`src/rtl/trap_controller_if.sv`:
```
// rtl/trap_controller_if.sv - exception/CSR handshake bundle for trap_controller
interface trap_controller_if #(
  parameter int XLEN = 32
);
  logic [XLEN-1:0] pc;
  logic [31:0]     instr;
  logic            misaligned_fetch;
  logic            illegal_instr;
  logic            ebreak;
  logic            ecall;
  logic            mret;
  logic [XLEN-1:0] csr_rdata;
  logic            csr_we;
  logic [11:0]     csr_addr;
  logic [XLEN-1:0] csr_wdata;
  logic            trap_stall;
  logic            trapped;
  logic [XLEN-1:0] trap_target;

  // Trap sequencer side
  modport slave (
    input  pc, instr, misaligned_fetch, illegal_instr, ebreak, ecall, mret, csr_rdata,
    output csr_we, csr_addr, csr_wdata, trap_stall, trapped, trap_target
  );

  // Pipeline / CSR file side
  modport master (
    output pc, instr, misaligned_fetch, illegal_instr, ebreak, ecall, mret, csr_rdata,
    input  csr_we, csr_addr, csr_wdata, trap_stall, trapped, trap_target
  );
endinterface

```
`src/rtl/trap_controller.sv`:
```
// rtl/trap_controller.sv - M-mode trap sequencer (optional mtval write: TRAP_MTVAL_EN)
module trap_controller #(
  parameter int          XLEN        = 32,
  parameter logic [11:0] MTVEC_ADDR  = 12'h305,
  parameter logic [11:0] MEPC_ADDR   = 12'h341,
  parameter logic [11:0] MCAUSE_ADDR = 12'h342,
  parameter logic [11:0] MTVAL_ADDR  = 12'h343
) (
  input logic              clk,
  input logic              reset,
  trap_controller_if.slave bus
);

  typedef enum logic [2:0] {
    S_IDLE,
    S_W_MEPC,
    S_W_MCAUSE,
    S_W_MTVAL,
    S_R_MTVEC,
    S_R_MEPC,
    S_REDIRECT
  } state_t;

  localparam logic [XLEN-1:0] ALIGN_MASK = {{(XLEN-2){1'b1}}, 2'b00};

  state_t          r_state;
  logic [3:0]      r_cause;
  logic            r_csr_we;
  logic [11:0]     r_csr_addr;
  logic [XLEN-1:0] r_csr_wdata;
  logic            r_trapped;
  logic [XLEN-1:0] r_trap_target;

  logic            w_exc;
  logic            w_req;
  logic [3:0]      w_cause;

`ifdef TRAP_MTVAL_EN
  logic [XLEN-1:0] r_tval;
  logic [XLEN-1:0] w_tval;
`endif

  assign w_exc = bus.misaligned_fetch | bus.illegal_instr | bus.ebreak | bus.ecall;
  assign w_req = w_exc | bus.mret;

  // Highest-priority exception picks the cause code (and the mtval source)
  always_comb begin
    w_cause = 4'd0;
`ifdef TRAP_MTVAL_EN
    w_tval  = '0;
`endif
    if (bus.misaligned_fetch) begin
      w_cause = 4'd0;
`ifdef TRAP_MTVAL_EN
      w_tval  = bus.pc;
`endif
    end else if (bus.illegal_instr) begin
      w_cause = 4'd2;
`ifdef TRAP_MTVAL_EN
      w_tval  = XLEN'(bus.instr);
`endif
    end else if (bus.ebreak) begin
      w_cause = 4'd3;
    end else if (bus.ecall) begin
      w_cause = 4'd11;
    end
  end

  // The stall must cover the request cycle itself, so it cannot be registered
  assign bus.trap_stall  = (r_state != S_IDLE) | w_req;
  assign bus.csr_we      = r_csr_we;
  assign bus.csr_addr    = r_csr_addr;
  assign bus.csr_wdata   = r_csr_wdata;
  assign bus.trapped     = r_trapped;
  assign bus.trap_target = r_trap_target;

  // Sequencer; each output is loaded with the value it must show in the state being entered
  always_ff @(posedge clk or posedge reset) begin
    if (reset) begin
      r_state       <= S_IDLE;
      r_cause       <= '0;
      r_csr_we      <= 1'b0;
      r_csr_addr    <= '0;
      r_csr_wdata   <= '0;
      r_trapped     <= 1'b0;
      r_trap_target <= '0;
`ifdef TRAP_MTVAL_EN
      r_tval        <= '0;
`endif
    end else begin
      case (r_state)
        S_IDLE: begin
          r_trapped     <= 1'b0;
          r_trap_target <= '0;
          if (w_exc) begin
            r_cause     <= w_cause;
`ifdef TRAP_MTVAL_EN
            r_tval      <= w_tval;
`endif
            r_csr_we    <= 1'b1;
            r_csr_addr  <= MEPC_ADDR;
            r_csr_wdata <= bus.pc;
            r_state     <= S_W_MEPC;
          end else if (bus.mret) begin
            r_csr_we    <= 1'b0;
            r_csr_addr  <= MEPC_ADDR;
            r_csr_wdata <= '0;
            r_state     <= S_R_MEPC;
          end else begin
            r_csr_we    <= 1'b0;
            r_csr_addr  <= '0;
            r_csr_wdata <= '0;
          end
        end
        S_W_MEPC: begin
          r_csr_we    <= 1'b1;
          r_csr_addr  <= MCAUSE_ADDR;
          r_csr_wdata <= {{(XLEN-4){1'b0}}, r_cause};
          r_state     <= S_W_MCAUSE;
        end
        S_W_MCAUSE: begin
`ifdef TRAP_MTVAL_EN
          r_csr_we    <= 1'b1;
          r_csr_addr  <= MTVAL_ADDR;
          r_csr_wdata <= r_tval;
          r_state     <= S_W_MTVAL;
`else
          r_csr_we    <= 1'b0;
          r_csr_addr  <= MTVEC_ADDR;
          r_csr_wdata <= '0;
          r_state     <= S_R_MTVEC;
`endif
        end
        S_W_MTVAL: begin
          r_csr_we    <= 1'b0;
          r_csr_addr  <= MTVEC_ADDR;
          r_csr_wdata <= '0;
          r_state     <= S_R_MTVEC;
        end
        S_R_MTVEC, S_R_MEPC: begin
          // Direct mode only: the low two bits of the vector/return address are ignored
          r_csr_we      <= 1'b0;
          r_csr_addr    <= '0;
          r_csr_wdata   <= '0;
          r_trapped     <= 1'b1;
          r_trap_target <= bus.csr_rdata & ALIGN_MASK;
          r_state       <= S_REDIRECT;
        end
        S_REDIRECT: begin
          r_trapped     <= 1'b0;
          r_trap_target <= '0;
          r_state       <= S_IDLE;
        end
        default: begin
          r_csr_we      <= 1'b0;
          r_csr_addr    <= '0;
          r_csr_wdata   <= '0;
          r_trapped     <= 1'b0;
          r_trap_target <= '0;
          r_state       <= S_IDLE;
        end
      endcase
    end
  end

endmodule
```
`src/flat_wrapper.sv`:
```
// flat-port wrapper written by rule: the top's interface ports become plain ports
module trap_controller_flat 
#(
  parameter int          XLEN        = 32,
  parameter logic [11:0] MTVEC_ADDR  = 12'h305,
  parameter logic [11:0] MEPC_ADDR   = 12'h341,
  parameter logic [11:0] MCAUSE_ADDR = 12'h342,
  parameter logic [11:0] MTVAL_ADDR  = 12'h343
)
  (clk, reset, bus_pc, bus_instr, bus_misaligned_fetch, bus_illegal_instr, bus_ebreak, bus_ecall, bus_mret, bus_csr_rdata, bus_csr_we, bus_csr_addr, bus_csr_wdata, bus_trap_stall, bus_trapped, bus_trap_target);
  trap_controller_if #(.XLEN(XLEN)) bus_i ();
  input logic clk;
  input logic reset;
  input wire logic [$bits(bus_i.pc)-1:0] bus_pc;
  input wire logic [$bits(bus_i.instr)-1:0] bus_instr;
  input wire logic [$bits(bus_i.misaligned_fetch)-1:0] bus_misaligned_fetch;
  input wire logic [$bits(bus_i.illegal_instr)-1:0] bus_illegal_instr;
  input wire logic [$bits(bus_i.ebreak)-1:0] bus_ebreak;
  input wire logic [$bits(bus_i.ecall)-1:0] bus_ecall;
  input wire logic [$bits(bus_i.mret)-1:0] bus_mret;
  input wire logic [$bits(bus_i.csr_rdata)-1:0] bus_csr_rdata;
  output wire logic [$bits(bus_i.csr_we)-1:0] bus_csr_we;
  output wire logic [$bits(bus_i.csr_addr)-1:0] bus_csr_addr;
  output wire logic [$bits(bus_i.csr_wdata)-1:0] bus_csr_wdata;
  output wire logic [$bits(bus_i.trap_stall)-1:0] bus_trap_stall;
  output wire logic [$bits(bus_i.trapped)-1:0] bus_trapped;
  output wire logic [$bits(bus_i.trap_target)-1:0] bus_trap_target;
  assign bus_i.pc = bus_pc;
  assign bus_i.instr = bus_instr;
  assign bus_i.misaligned_fetch = bus_misaligned_fetch;
  assign bus_i.illegal_instr = bus_illegal_instr;
  assign bus_i.ebreak = bus_ebreak;
  assign bus_i.ecall = bus_ecall;
  assign bus_i.mret = bus_mret;
  assign bus_i.csr_rdata = bus_csr_rdata;
  assign bus_csr_we = bus_i.csr_we;
  assign bus_csr_addr = bus_i.csr_addr;
  assign bus_csr_wdata = bus_i.csr_wdata;
  assign bus_trap_stall = bus_i.trap_stall;
  assign bus_trapped = bus_i.trapped;
  assign bus_trap_target = bus_i.trap_target;
  trap_controller #(.XLEN(XLEN), .MTVEC_ADDR(MTVEC_ADDR), .MEPC_ADDR(MEPC_ADDR), .MCAUSE_ADDR(MCAUSE_ADDR), .MTVAL_ADDR(MTVAL_ADDR)) u_core (.clk(clk), .reset(reset), .bus(bus_i));
endmodule
```
`config.mk`:
```
export PLATFORM = asap7
export DESIGN_NAME = trap_controller_flat
export DESIGN_NICKNAME = d
export VERILOG_FILES = /design/src/rtl/trap_controller_if.sv /design/src/rtl/trap_controller.sv /design/src/flat_wrapper.sv
export SDC_FILE = /design/constraint.sdc
export NUM_CORES = 1
export LEC_CHECK = 0
export ABC_AREA = 1
export BUFFER_PORTS_ARGS = -buffer_cell BUFx2_ASAP7_75t_R
export CORE_MARGIN = 1.5
export CORE_UTILIZATION = 49
export CORNER = WC
export DETAILED_ROUTE_END_ITERATION = 10
export HOLD_SLACK_MARGIN = 2.0
export PLACE_DENSITY = 0.86
export SKIP_LAST_GASP = 1
export SYNTH_ARGS = -nofsm -noshare
export SYNTH_HDL_FRONTEND = slang
export SYNTH_SLANG_ARGS = --single-unit
```
`constraint.sdc`:
```
# times in ps, capacitances in fF
create_clock -name clk -period 380 [get_ports clk]
set_input_delay 19 -clock clk [delete_from_list [all_inputs] [get_ports clk]]
set_output_delay 19 -clock clk [all_outputs]
set_load 2 [all_outputs]
```
==> impl_metrics.py, run 1 <==
metrics = {
    "synthesis": {
        "synthesis.instances": 325,
        "netlist.area_leader.share_pct": 56.3,
        "synth_seq_cells": 75,
        "post_synth.cell_area_avg_um2": 0.155,
        "synth_common_cells": "109 x INVx1_ASAP7_75t_R, 75 x DFFASRHQNx1_ASAP7_75t_R, 30 x AO22x1_ASAP7_75t_R",
        "yosys.cell_types.count": 24,
        "synth_largest_area_cell": "DFFASRHQNx1_ASAP7_75t_R",
        "synth_flop_cell": "DFFASRHQNx1_ASAP7_75t_R",
        "synth_warnings": 1,
        "synth.yosys.seq_area_share_pct": 56.3,
        "yosys-top-cells-area": "DFFASRHQNx1_ASAP7_75t_R 56%, INVx1_ASAP7_75t_R 9.4%, OAI22x1_ASAP7_75t_R 8.4%, AO22x1_ASAP7_75t_R 7.8%, BUFx2_ASAP7_75t_R 2.3%",
        "synthMostInstantiatedCell": "INVx1_ASAP7_75t_R",
        "mappedNetlistArea_um2": 50.5,
        "synth-async-reset-ratio_pct": 100,
    },
    "critical_path": {
        "critical_path.slowest_cell": "DFFASRHQNx1_ASAP7_75t_R",
        "critPathMostFrequentCell": "BUFx6f_ASAP7_75t_R",
        "critPathCaptureType": "flip-flop",
        "worst-endpoint-required_ps": 440,
        "timing.setup.critical_path_class": "flip-flop to flip-flop",
        "max_incr_delay_on_cp_ps": 111,
        "path_cells": "BUFx6f, BUFx2, NOR3x2, INVx2, BUFx6f, OAI22x1",
        "worstPathArrival_ps": 428,
        "timing.reg2reg.worst_path_depth": 6,
        "critPathMaxFanout": 21,
        "worstSetupStartpointType": "flip-flop",
    },
    "final_layout": {
        "nets": 856,
        "non_filler_instance_count_after_layout": 831,
        "area_delta_synth_final_pct": 61.9,
        "antenna_cells_inserted": 0,
        "fin_area_um2": 81.8,
        "fillerInstances": 400,
        "drive_above_1_share_pct": 51.0,
    },
    "sta": {
        "finalHoldViolCount": 0,
        "drv_slew": 0,
        "highest_attainable_clock_frequency_mhz": 2720,
        "worst_pin_slew_ps": 188,
        "period_needed_ps": 368,
        "final.period_utilization_pct": 96.8,
        "setup_slack_ps": 12.1,
        "grt_setup_unrepaired": "yes",
        "hold_slack_ps": 10.5,
        "fin_skew_ps": 7.16,
        "finalSetupViolCount": 0,
        "fin_tns_setup_ps": 0,
        "slew_headroom_pct": 41.3,
    },
    "drt": {
        "postRouteWirelength_um": 1560,
        "m3_length_um": 879,
        "detail_route.vias_per_cell": 5.83,
        "drt_first_iter_violations": 93,
        "route.vias.total": 4845,
        "ant_nets": 0,
        "wl_per_cell_um": 1.88,
        "top_layer_used": "M5",
        "m2_length_um": 412,
        "drtPass1Iterations": 3,
        "routed-wl-m4_um": 138,
        "drc": 0,
    },
    "outcome": {
        "status": "completed",
    },
    "global_routing": {
        "first_pass_grt_wire_length_um": 2160,
        "grt_util_all_layers_pct": 9.54,
        "grt_start_max_net_pins": 47,
        "gr-total-overflow": 0,
        "grt_pass1_vias": 4455,
    },
    "clock_tree": {
        "clock_tree.root_cell": "BUFx2_ASAP7_75t_R",
        "htreeDepth": 3,
        "cts_tree": "done",
        "clk-insertion-delay-late_ps": 94,
        "cts_buffers": 9,
        "max-clock-path-buffers": 2,
        "cts.sink_count": 75,
        "clkSlewWorstSetupHoldPaths_ps": 57,
    },
    "min_path": {
        "min_path_cells": 6,
        "hold_class": "input pin to flip-flop",
    },
    "placed_design": {
        "detailedPlace.worstSlack_ps": 21.8,
        "placed_area_um2": 64.7,
        "port_buffers": 139,
        "placed_cells": 606,
        "final_replace_weighted_congestion": 0.515,
        "dp_hpwl_um": 913,
    },
    "floorplanning": {
        "die_y_um": 13.2,
        "fp.dieArea_um2": 173,
        "top_level_ports": 182,
        "num_rows": 37,
        "die-width_um": 13.2,
        "placeableCoreArea_um2": 101,
        "starting_density_of_the_core_pct": 50.1,
    },
    "pwr": {
        "internal_power_mw": 0.550,
        "sw_frac_of_total_pct": 41.4,
        "comb_power_share_pct": 54.7,
        "switchingPower_mw": 0.389,
        "p_seq_share_pct": 34.2,
        "ir_worst_vdd_uv": 5280,
        "power_leakage_nw": 809,
        "power.density_mw_per_mm2": 11500,
        "pwr-share-clk_pct": 11.1,
    },
    "flow_run": {
        "count_of_max_cap_constraint_violations": 0,
    },
}
[per-stage QoR]
| step | utilization [%] | power, mW |
|---|---|---|
| global route | 81.1 | 0.974 |
| floorplan | - | 0.638 |
| detailed placement | 64.1 | 0.740 |
| CTS | 75.3 | 0.884 |
| finish | 81.1 | 0.940 |
| global placement | 64.1 | 0.731 |
[sequential cells by signal, indices dropped and copies added (netlist names)]
| register | flops |
|---|---|
| u_core.bus.trapped | 1 |
| u_core.bus.trap_target | 30 |
| u_core.r_state | 3 |
| u_core.bus.csr_we | 1 |
| u_core.bus.csr_addr | 5 |
| u_core.bus.csr_wdata | 32 |
| u_core.r_cause | 3 |
[cells in the final DEF (no fill, tap or decap), drive strengths merged]
| cell | instances |
|---|---|
| NAND3 | 7 |
| NAND2 | 6 |
| AOI21 | 9 |
| OA21 | 2 |
| TIEHI | 75 |
| OAI22 | 29 |
| NOR3 | 2 |
| NOR2 | 13 |
| AO21 | 4 |
| AND3 | 6 |
| AO22 | 30 |
| DFFASRHQN | 75 |
| INV | 113 |
| BUF | 373 |
| TIELO | 8 |
| OAI21 | 4 |
| OR3 | 1 |
[metal layers]
layer  GRT usage (%)  vias up
M6                 0        0
M5              6.13        0
M2              16.4     2521
M7                 0        -
M3              21.8      435
M1                 -     1764
M4              1.94      125
[worst paths after layout]
path | slack [ps] | start | to
setup / recovery | 12 | u_core.r_state[1] | u_core.bus.csr_wdata[2]
setup reg to reg | 12 | u_core.r_state[1] | u_core.bus.csr_wdata[2]
max in group asynchronous | 275 | reset | u_core.bus.csr_wdata[31]
hold reg to reg | 81 | u_core.bus.csr_wdata[30] | u_core.bus.csr_wdata[30]
hold / removal | 11 | bus_pc[24] | u_core.bus.csr_wdata[24]
min in group asynchronous | 19 | reset | u_core.bus.csr_wdata[5]
[final cells by class]
type	count	area, um2	area share [%]
sequential	75	28.4	34.8
timing repair buffer	359	26.7	32.6
multi-input combinational	113	14.4	17.7
inverter	112	5.00	6.12
tie	83	3.63	4.44
tap	74	2.16	2.64
clock buffer	14	1.36	1.66
clock inverter	1	0.0729	0.0891
[cells by family (layout without fill, tap and decap cells)]
kind of cell           count (synthesis)  in the layout  share of synthesized area, %
AOI/OAI and AO/OA                     77             78                          20.1
buffers and inverters                136            486                          15.4
DFF                                   75             75                          56.3
other                                  2             83                         0.173
and+or+nand+nor                       35             35                          8.08
[power by group through the flow]
| stage | clock [mW] | sequential [mW] | combinational [mW] |
|---|---|---|---|
| after floorplan | 0 | 0.316 | 0.322 |
| after global placement | 0 | 0.323 | 0.408 |
| after detailed placement | 0 | 0.326 | 0.414 |
| after CTS | 0.104 | 0.318 | 0.462 |
| after global routing | 0.110 | 0.324 | 0.539 |
| final | 0.105 | 0.321 | 0.514 |
[critical path: cells and delay by family, from the launching register on]
| kind | cells | cell delay [ps] |
|---|---|---|
| buffers and inverters | 4 | 157 |
| DFF | 1 | 111 |
| AOI/OAI and AO/OA | 1 | 31 |
| and+or+nand+nor | 1 | 26 |
[timing repair]
action	4_1_cts	5_1_grt
cloned	0	1
endpoints found under the setup margin	1	13
hold buffers	126	75
gates resized for setup	6	2
pin swaps	0	2
hold endpoints to repair	99	29
setup buffers	5	3
Power figures use the tool's default switching activity.
==> run 2: changes to the inputs <==
--- a/config.mk
+++ b/config.mk
@@ -5,7 +5,6 @@
 export SDC_FILE = /design/constraint.sdc
 export NUM_CORES = 1
 export LEC_CHECK = 0
-export ABC_AREA = 1
 export BUFFER_PORTS_ARGS = -buffer_cell BUFx2_ASAP7_75t_R
 export CORE_MARGIN = 1.5
 export CORE_UTILIZATION = 49
==> run 2 against run 1 <==
The run now ends with setup timing unresolved. Synthesized area up 1.7%. Routed wire length grew 4.7%. Worst setup slack worse by 14 ps. Largest power group unchanged. Cell count is 4.9% lower. Critical endpoint is now u_core.bus.trap_target[8].
==> impl_metrics.py, run 2 <==
metrics = {
    "sta": {
        "setup_slack_ps": -2.01,
        "fin_skew_ps": 8.87,
        "finalSetupViolCount": 1,
        "highest_attainable_clock_frequency_mhz": 2620,
        "period_needed_ps": 382,
        "finalHoldViolCount": 0,
        "worst_pin_slew_ps": 169,
        "grt_setup_unrepaired": "yes",
        "slew_headroom_pct": 47.2,
        "hold_slack_ps": 12.9,
        "drv_slew": 0,
        "final.period_utilization_pct": 101,
    },
    "synthesis": {
        "synthesis.instances": 355,
        "netlist.area_leader.share_pct": 55.4,
        "mappedNetlistArea_um2": 51.4,
        "yosys-top-cells-area": "DFFASRHQNx1_ASAP7_75t_R 55%, AO32x1_ASAP7_75t_R 14%, BUFx2_ASAP7_75t_R 12%, INVx1_ASAP7_75t_R 6.6%, BUFx3_ASAP7_75t_R 1.7%",
        "synth.yosys.seq_area_share_pct": 55.4,
        "post_synth.cell_area_avg_um2": 0.145,
        "synth_seq_cells": 75,
        "synth_common_cells": "82 x BUFx2_ASAP7_75t_R, 77 x INVx1_ASAP7_75t_R, 75 x DFFASRHQNx1_ASAP7_75t_R",
        "synth_largest_area_cell": "DFFASRHQNx1_ASAP7_75t_R",
        "synth_flop_cell": "DFFASRHQNx1_ASAP7_75t_R",
        "synth-async-reset-ratio_pct": 100,
        "yosys.cell_types.count": 25,
        "synth_warnings": 1,
        "synthMostInstantiatedCell": "BUFx2_ASAP7_75t_R",
    },
    "critical_path": {
        "critPathCaptureType": "flip-flop",
        "critPathMaxFanout": 16,
        "critical_path.slowest_cell": "DFFASRHQNx1_ASAP7_75t_R",
        "max_incr_delay_on_cp_ps": 119,
        "worst-endpoint-required_ps": 444,
        "path_cells": "BUFx2, INVx1, OA21x2, AO32x1",
        "critical_path.reg2reg.endpoint": "u_core.bus.trap_target[8]",
        "cp_num_buf_inv": 2,
        "worstPathArrival_ps": 446,
        "timing.setup.critical_path_class": "flip-flop to flip-flop",
        "cell_type_group_with_the_largest_total_delay_on_the_critical_path": "compound AO/OA/AOI/OAI gates",
        "reg2reg_slack_ps": -2,
        "r2r_start": "u_core.r_state[1]",
        "worstSetupStartpointType": "flip-flop",
        "timing.reg2reg.worst_path_depth": 4,
    },
    "clock_tree": {
        "clkSlewWorstSetupHoldPaths_ps": 52,
        "clock_tree.root_cell": "BUFx2_ASAP7_75t_R",
        "htreeDepth": 3,
        "cts_tree": "done",
        "clk-insertion-delay-late_ps": 94,
        "max-clock-path-buffers": 2,
        "cts_buffers": 9,
        "cts.sink_count": 75,
    },
    "global_routing": {
        "first_pass_grt_wire_length_um": 2150,
        "grt_util_all_layers_pct": 9.53,
        "grt_start_max_net_pins": 39,
        "grt_pass1_vias": 4238,
        "gr-total-overflow": 0,
    },
    "min_path": {
        "hold_class": "input pin to flip-flop",
        "hold_start": "bus_csr_rdata[27]",
        "min_to": "u_core.bus.trap_target[27]",
        "min_path_cells": 4,
    },
    "flow_run": {
        "count_of_max_cap_constraint_violations": 0,
    },
    "final_layout": {
        "antenna_cells_inserted": 0,
        "area.sequential_um2": 28.4,
        "area_of_combinational_cells_with_multiple_inputs_um2": 12.3,
        "non_filler_instance_count_after_layout": 790,
        "drive_above_1_share_pct": 54.9,
        "fillerInstances": 396,
        "area_delta_synth_final_pct": 51.6,
        "most_common_cell_after_layout_fill_and_taps_aside": "BUFx2_ASAP7_75t_R",
        "nets": 814,
        "fin_util_pct": 76.4,
        "layout.cells.most_common_list": "361 x BUFx2_ASAP7_75t_R, 75 x INVx1_ASAP7_75t_R, 75 x DFFASRHQNx1_ASAP7_75t_R, 75 x TIEHIx1_ASAP7_75t_R, 61 x AO32x1_ASAP7_75t_R",
        "largest_register_ff_count": 32,
    },
    "drt": {
        "routed-wl-m4_um": 258,
        "ant_nets": 0,
        "route.vias.total": 4923,
        "postRouteWirelength_um": 1630,
        "detail_route.vias_per_cell": 6.23,
        "drc": 0,
        "wl_per_cell_um": 2.07,
        "m2_length_um": 447,
        "drtPass1Iterations": 4,
        "drt_first_iter_violations": 78,
        "m3_length_um": 846,
    },
    "pwr": {
        "ir_worst_vdd_uv": 4580,
        "internal_power_mw": 0.535,
        "power.density_mw_per_mm2": 11200,
        "comb_power_share_pct": 51.9,
        "switchingPower_mw": 0.340,
        "p_seq_share_pct": 34.9,
        "pwr-share-clk_pct": 13.2,
        "sw_frac_of_total_pct": 38.8,
        "power_leakage_nw": 747,
        "report.power.total_mw": 0.875,
    },
    "floorplanning": {
        "num_rows": 37,
        "placeableCoreArea_um2": 102,
        "starting_density_of_the_core_pct": 50.4,
        "die_y_um": 13.2,
        "fp.dieArea_um2": 175,
        "die-width_um": 13.2,
        "top_level_ports": 182,
    },
    "placed_design": {
        "dp_hpwl_um": 870,
        "placed_cells": 565,
        "port_buffers": 139,
        "final_replace_weighted_congestion": 0.537,
    },
    "outcome": {
        "status": "complete, but fails checks",
        "failed_checks": "setup timing",
    },
}
==> run 2: worst max-delay path by stage <==
stage	cells after the start	to	start	slack, ps
6_report	4	u_core.bus.trap_target[8]	u_core.r_state[1]	-2
5_1_grt	4	u_core.bus.trap_target[8]	u_core.r_state[1]	-10
4_1_cts	4	bus_trap_stall	u_core.r_state[1]	-13
3_5_place_dp	3	u_core.bus.trap_target[19]	u_core.r_state[1]	16
3_3_place_gp	3	u_core.bus.trap_target[19]	u_core.r_state[1]	24
2_1_floorplan	1	u_core.bus.csr_addr[0]	reset	17
==> run 2: logic make-up after synthesis <==
logic type             after synthesis  share of synthesized area [%]
AO/OA/AOI/OAI                       82                           19.0
AND/OR/NAND/NOR                     25                           4.57
other                                2                          0.170
flip-flops                          75                           55.4
buffers and inverters              171                           20.9
==> run 2: routing by layer <==
layer / up-vias / global-route usage (%) / share of wire [%]
M1: 1759 / - / -
M2: 2550 / 18.0 / 27
M3: 526 / 20.1 / 52
M4: 88 / 5.10 / 16
M5: 0 / 3.41 / 5.0
M6: 0 / 0 / 0
M7: - / 0 / 0
==> run 2: worst min-delay path: cells and delay by family <==
| kind | cells | cell delay (ps) |
|---|---|---|
| buffers and inverters | 3 | 78 |
| AOI/OAI and AO/OA | 1 | 38 |
==> run 2: repair_timing <==
| action | CTS | global route |
|---|---|---|
| pin swaps | 1 | 2 |
| hold buffers | 118 | 81 |
| cloned | 2 | 0 |
| resized for setup | 3 | 4 |
| endpoints found under the hold margin | 102 | 101 |
| endpoints found under the setup margin | 1 | 32 |
| setup buffers | 2 | 6 |
==> run 2: area by class of cell <==
| class | count | area share (%) |
|---|---|---|
| clock buffers | 16 | 2.19 |
| inverters | 77 | 4.38 |
| multi-input cells | 108 | 15.7 |
| flip-flops and latches | 75 | 36.5 |
| well taps | 74 | 2.77 |
| tie cells | 83 | 4.66 |
| repair buffers | 357 | 33.7 |
==> run 2: metrics by stage <==
| step | setup slack, ps | instance area [um2] | setup TNS [ps] |
|---|---|---|---|
| finish | -2.01 | 77.9 | -2.01 |
| global placement | 23.9 | 60.7 | 0 |
| floorplan | 16.5 | 54.9 | 0 |
| global route | -10.3 | 77.9 | -97.4 |
| detailed placement | 16.4 | 60.7 | 0 |
| CTS | -13.1 | 71.4 | -13.1 |
==> run 2: power by group through the flow <==
stage / Sequential (mW) / Clock (mW) / Combinational [mW]
final: 0.306 / 0.116 / 0.454
after floorplan: 0.305 / 0 / 0.352
after detailed placement: 0.311 / 0 / 0.383
after global routing: 0.309 / 0.122 / 0.474
after CTS: 0.305 / 0.117 / 0.413
after global placement: 0.309 / 0 / 0.377
==> run 3: changes to the inputs <==
--- a/config.mk
+++ b/config.mk
@@ -6,12 +6,14 @@
 export NUM_CORES = 1
 export LEC_CHECK = 0
 export BUFFER_PORTS_ARGS = -buffer_cell BUFx2_ASAP7_75t_R
+export CELL_PAD_IN_SITES_DETAIL_PLACEMENT = 1
+export CELL_PAD_IN_SITES_GLOBAL_PLACEMENT = 2
 export CORE_MARGIN = 1.5
-export CORE_UTILIZATION = 49
+export CORE_UTILIZATION = 30
 export CORNER = WC
 export DETAILED_ROUTE_END_ITERATION = 10
 export HOLD_SLACK_MARGIN = 2.0
-export PLACE_DENSITY = 0.86
+export PLACE_DENSITY_LB_ADDON = 0.1
 export SKIP_LAST_GASP = 1
 export SYNTH_ARGS = -nofsm -noshare
 export SYNTH_HDL_FRONTEND = slang
==> constraint.sdc (replaced) <==
# times in ps, capacitances in fF
create_clock -name clk -period 380 [get_ports clk]
set_input_delay 0 -clock clk [delete_from_list [all_inputs] [get_ports clk]]
set_output_delay 0 -clock clk [all_outputs]
set_load 2 [all_outputs]
==> run 3 against run 2 <==
The flow now finishes without violations. Sequential share of layout area down 0.14 points. Clock skew is 3.3 ps lower. Critical path type unchanged. Largest cell class unchanged. Non-clock buffer count decreased by 3.
==> impl_metrics.py, run 3 (synthesis results as in run 2) <==
metrics = {
    "outcome": {
        "status": "completed",
    },
    "clock_tree": {
        "clkSlewWorstSetupHoldPaths_ps": 32,
        "clock_tree.root_cell": "BUFx4_ASAP7_75t_R",
        "clk-insertion-delay-late_ps": 91,
        "max-clock-path-buffers": 2,
        "htreeDepth": 3,
        "cts_buffers": 9,
        "cts_tree": "done",
        "cts.sink_count": 75,
        "count_of_instances_resized_after_the_clock_tree_is_built": 0,
    },
    "min_path": {
        "hold_class": "input pin to asynchronous set/reset pin",
    },
    "pwr": {
        "power_leakage_nw": 768,
        "power.density_mw_per_mm2": 11300,
        "ir_worst_vdd_uv": 2840,
    },
    "floorplanning": {
        "fp.dieArea_um2": 259,
        "die-width_um": 16.1,
        "starting_density_of_the_core_pct": 30.3,
        "top_level_ports": 182,
        "placeableCoreArea_um2": 169,
        "die_y_um": 16.1,
        "num_rows": 48,
    },
    "sta": {
        "finalSetupViolCount": 0,
        "period_needed_ps": 372,
        "final.period_utilization_pct": 97.8,
        "fin_skew_ps": 5.60,
        "worst_pin_slew_ps": 191,
        "drv_slew": 0,
        "fin_tns_setup_ps": 0,
        "hold_slack_ps": 5.71,
        "finalHoldViolCount": 0,
        "highest_attainable_clock_frequency_mhz": 2690,
        "grt_setup_unrepaired": "yes",
        "slew_headroom_pct": 40.3,
    },
    "global_routing": {
        "first_pass_grt_wire_length_um": 2180,
        "gr-total-overflow": 0,
        "grt_pass1_vias": 4238,
        "grt_start_max_net_pins": 41,
        "grt_util_all_layers_pct": 6.57,
    },
    "drt": {
        "detail_route.vias_per_cell": 5.69,
        "m3_length_um": 690,
        "drc": 0,
        "drtPass1Iterations": 4,
        "wl_per_cell_um": 1.84,
        "postRouteWirelength_um": 1480,
        "drt_first_iter_violations": 90,
        "ant_nets": 0,
        "m2_length_um": 565,
        "route.vias.total": 4594,
        "routed-wl-m4_um": 154,
    },
    "final_layout": {
        "largest_register_ff_count": 32,
        "antenna_cells_inserted": 0,
        "drive_above_1_share_pct": 54.3,
        "layout.cells.most_common_list": "349 x BUFx2_ASAP7_75t_R, 76 x INVx1_ASAP7_75t_R, 75 x DFFASRHQNx1_ASAP7_75t_R, 75 x TIEHIx1_ASAP7_75t_R, 61 x AO32x1_ASAP7_75t_R",
        "area_delta_synth_final_pct": 52.2,
        "nets": 810,
        "most_common_cell_after_layout_fill_and_taps_aside": "BUFx2_ASAP7_75t_R",
    },
    "placed_design": {
        "dp_hpwl_um": 928,
        "final_replace_weighted_congestion": 0.535,
        "port_buffers": 139,
    },
    "critical_path": {
        "worst-endpoint-required_ps": 439,
        "critPathCaptureType": "flip-flop",
        "worstPathArrival_ps": 431,
        "critPathMaxFanout": 31,
        "timing.setup.critical_path_class": "flip-flop to flip-flop",
        "worstSetupStartpointType": "flip-flop",
    },
    "flow_run": {
        "count_of_max_cap_constraint_violations": 0,
    },
}
-- run 3: cell types whose count changed in the layout (fill, tap and decap cells not counted), sizes merged --
cell,change
BUF,-4
OA21,-1
-- run 3: worst paths after layout --
kind                                            startpoint                          to  slack [ps]  cells after the start
worst max-delay path                     u_core.r_state[1]  u_core.bus.trap_target[17]           8                      3
min in group clk                                bus_pc[23]    u_core.bus.csr_wdata[23]          13                      5
max in group asynchronous                            reset    u_core.bus.csr_wdata[22]         238                      5
worst min register to register  u_core.bus.trap_target[30]  u_core.bus.trap_target[30]         100                      2
worst max register to register           u_core.r_state[1]  u_core.bus.trap_target[17]           8                      3
worst min-delay path                                 reset    u_core.bus.csr_wdata[15]           6                      4
-- run 3: worst max-delay path: stages (launching register included) --
cell,delay (ps)
DFFASRHQNx1_ASAP7_75t_R,118
INVx1_ASAP7_75t_R,43
OA21x2_ASAP7_75t_R,98
AO32x1_ASAP7_75t_R,72
-- run 3: cell type report --
| type | instances | area (um2) |
|---|---|---|
| clock buffers | 15 | 1.85 |
| repair buffers | 354 | 26.0 |
| well taps | 96 | 2.80 |
| fillers | 1234 | 91.2 |
| inverters | 77 | 3.40 |
| flip-flops and latches | 75 | 28.4 |
| tie cells | 83 | 3.63 |
| multi-input cells | 107 | 12.1 |
-- run 3: repair_timing --
item                                    CTS  global route
hold endpoints to repair                104            76
endpoints found under the setup margin    0            24
setup buffers                             0             4
hold buffers                            122            79
-- run 3: per-stage QoR --
| stage | power (mW) | utilization [%] | setup slack [ps] | std cells | instance area (um2) |
|---|---|---|---|---|---|
| 2_1_floorplan | 0.657 | - | 35.5 | 436 | 54.9 |
| 3_3_place_gp | 0.702 | 36.2 | 13.0 | 587 | 61.4 |
| 3_5_place_dp | 0.706 | 36.2 | 12.3 | 587 | 61.4 |
| 4_1_cts | 0.875 | 42.6 | 1.28 | 724 | 72.1 |
| 5_1_grt | 0.927 | 46.2 | -8.81 | 807 | 78.2 |
| 6_report | 0.886 | 46.2 | 8.30 | 807 | 78.2 |
-- run 3: report_power, final --
part,internal [mW],switching [mW],leakage (nW)
registers,0.279,0.0247,157
clock network,0.0699,0.0598,32.8
logic,0.209,0.243,579
-- run 3: layer usage --
| metal | up-vias | GRT usage [%] | part of all wire [%] |
|---|---|---|---|
| M7 | - | 0 | 0 |
| M3 | 279 | 12.1 | 46 |
| M1 | 1748 | - | - |
| M2 | 2487 | 13.8 | 38 |
| M5 | 0 | 3.09 | 4.9 |
| M6 | 0 | 0 | 0 |
| M4 | 80 | 3.42 | 10 |
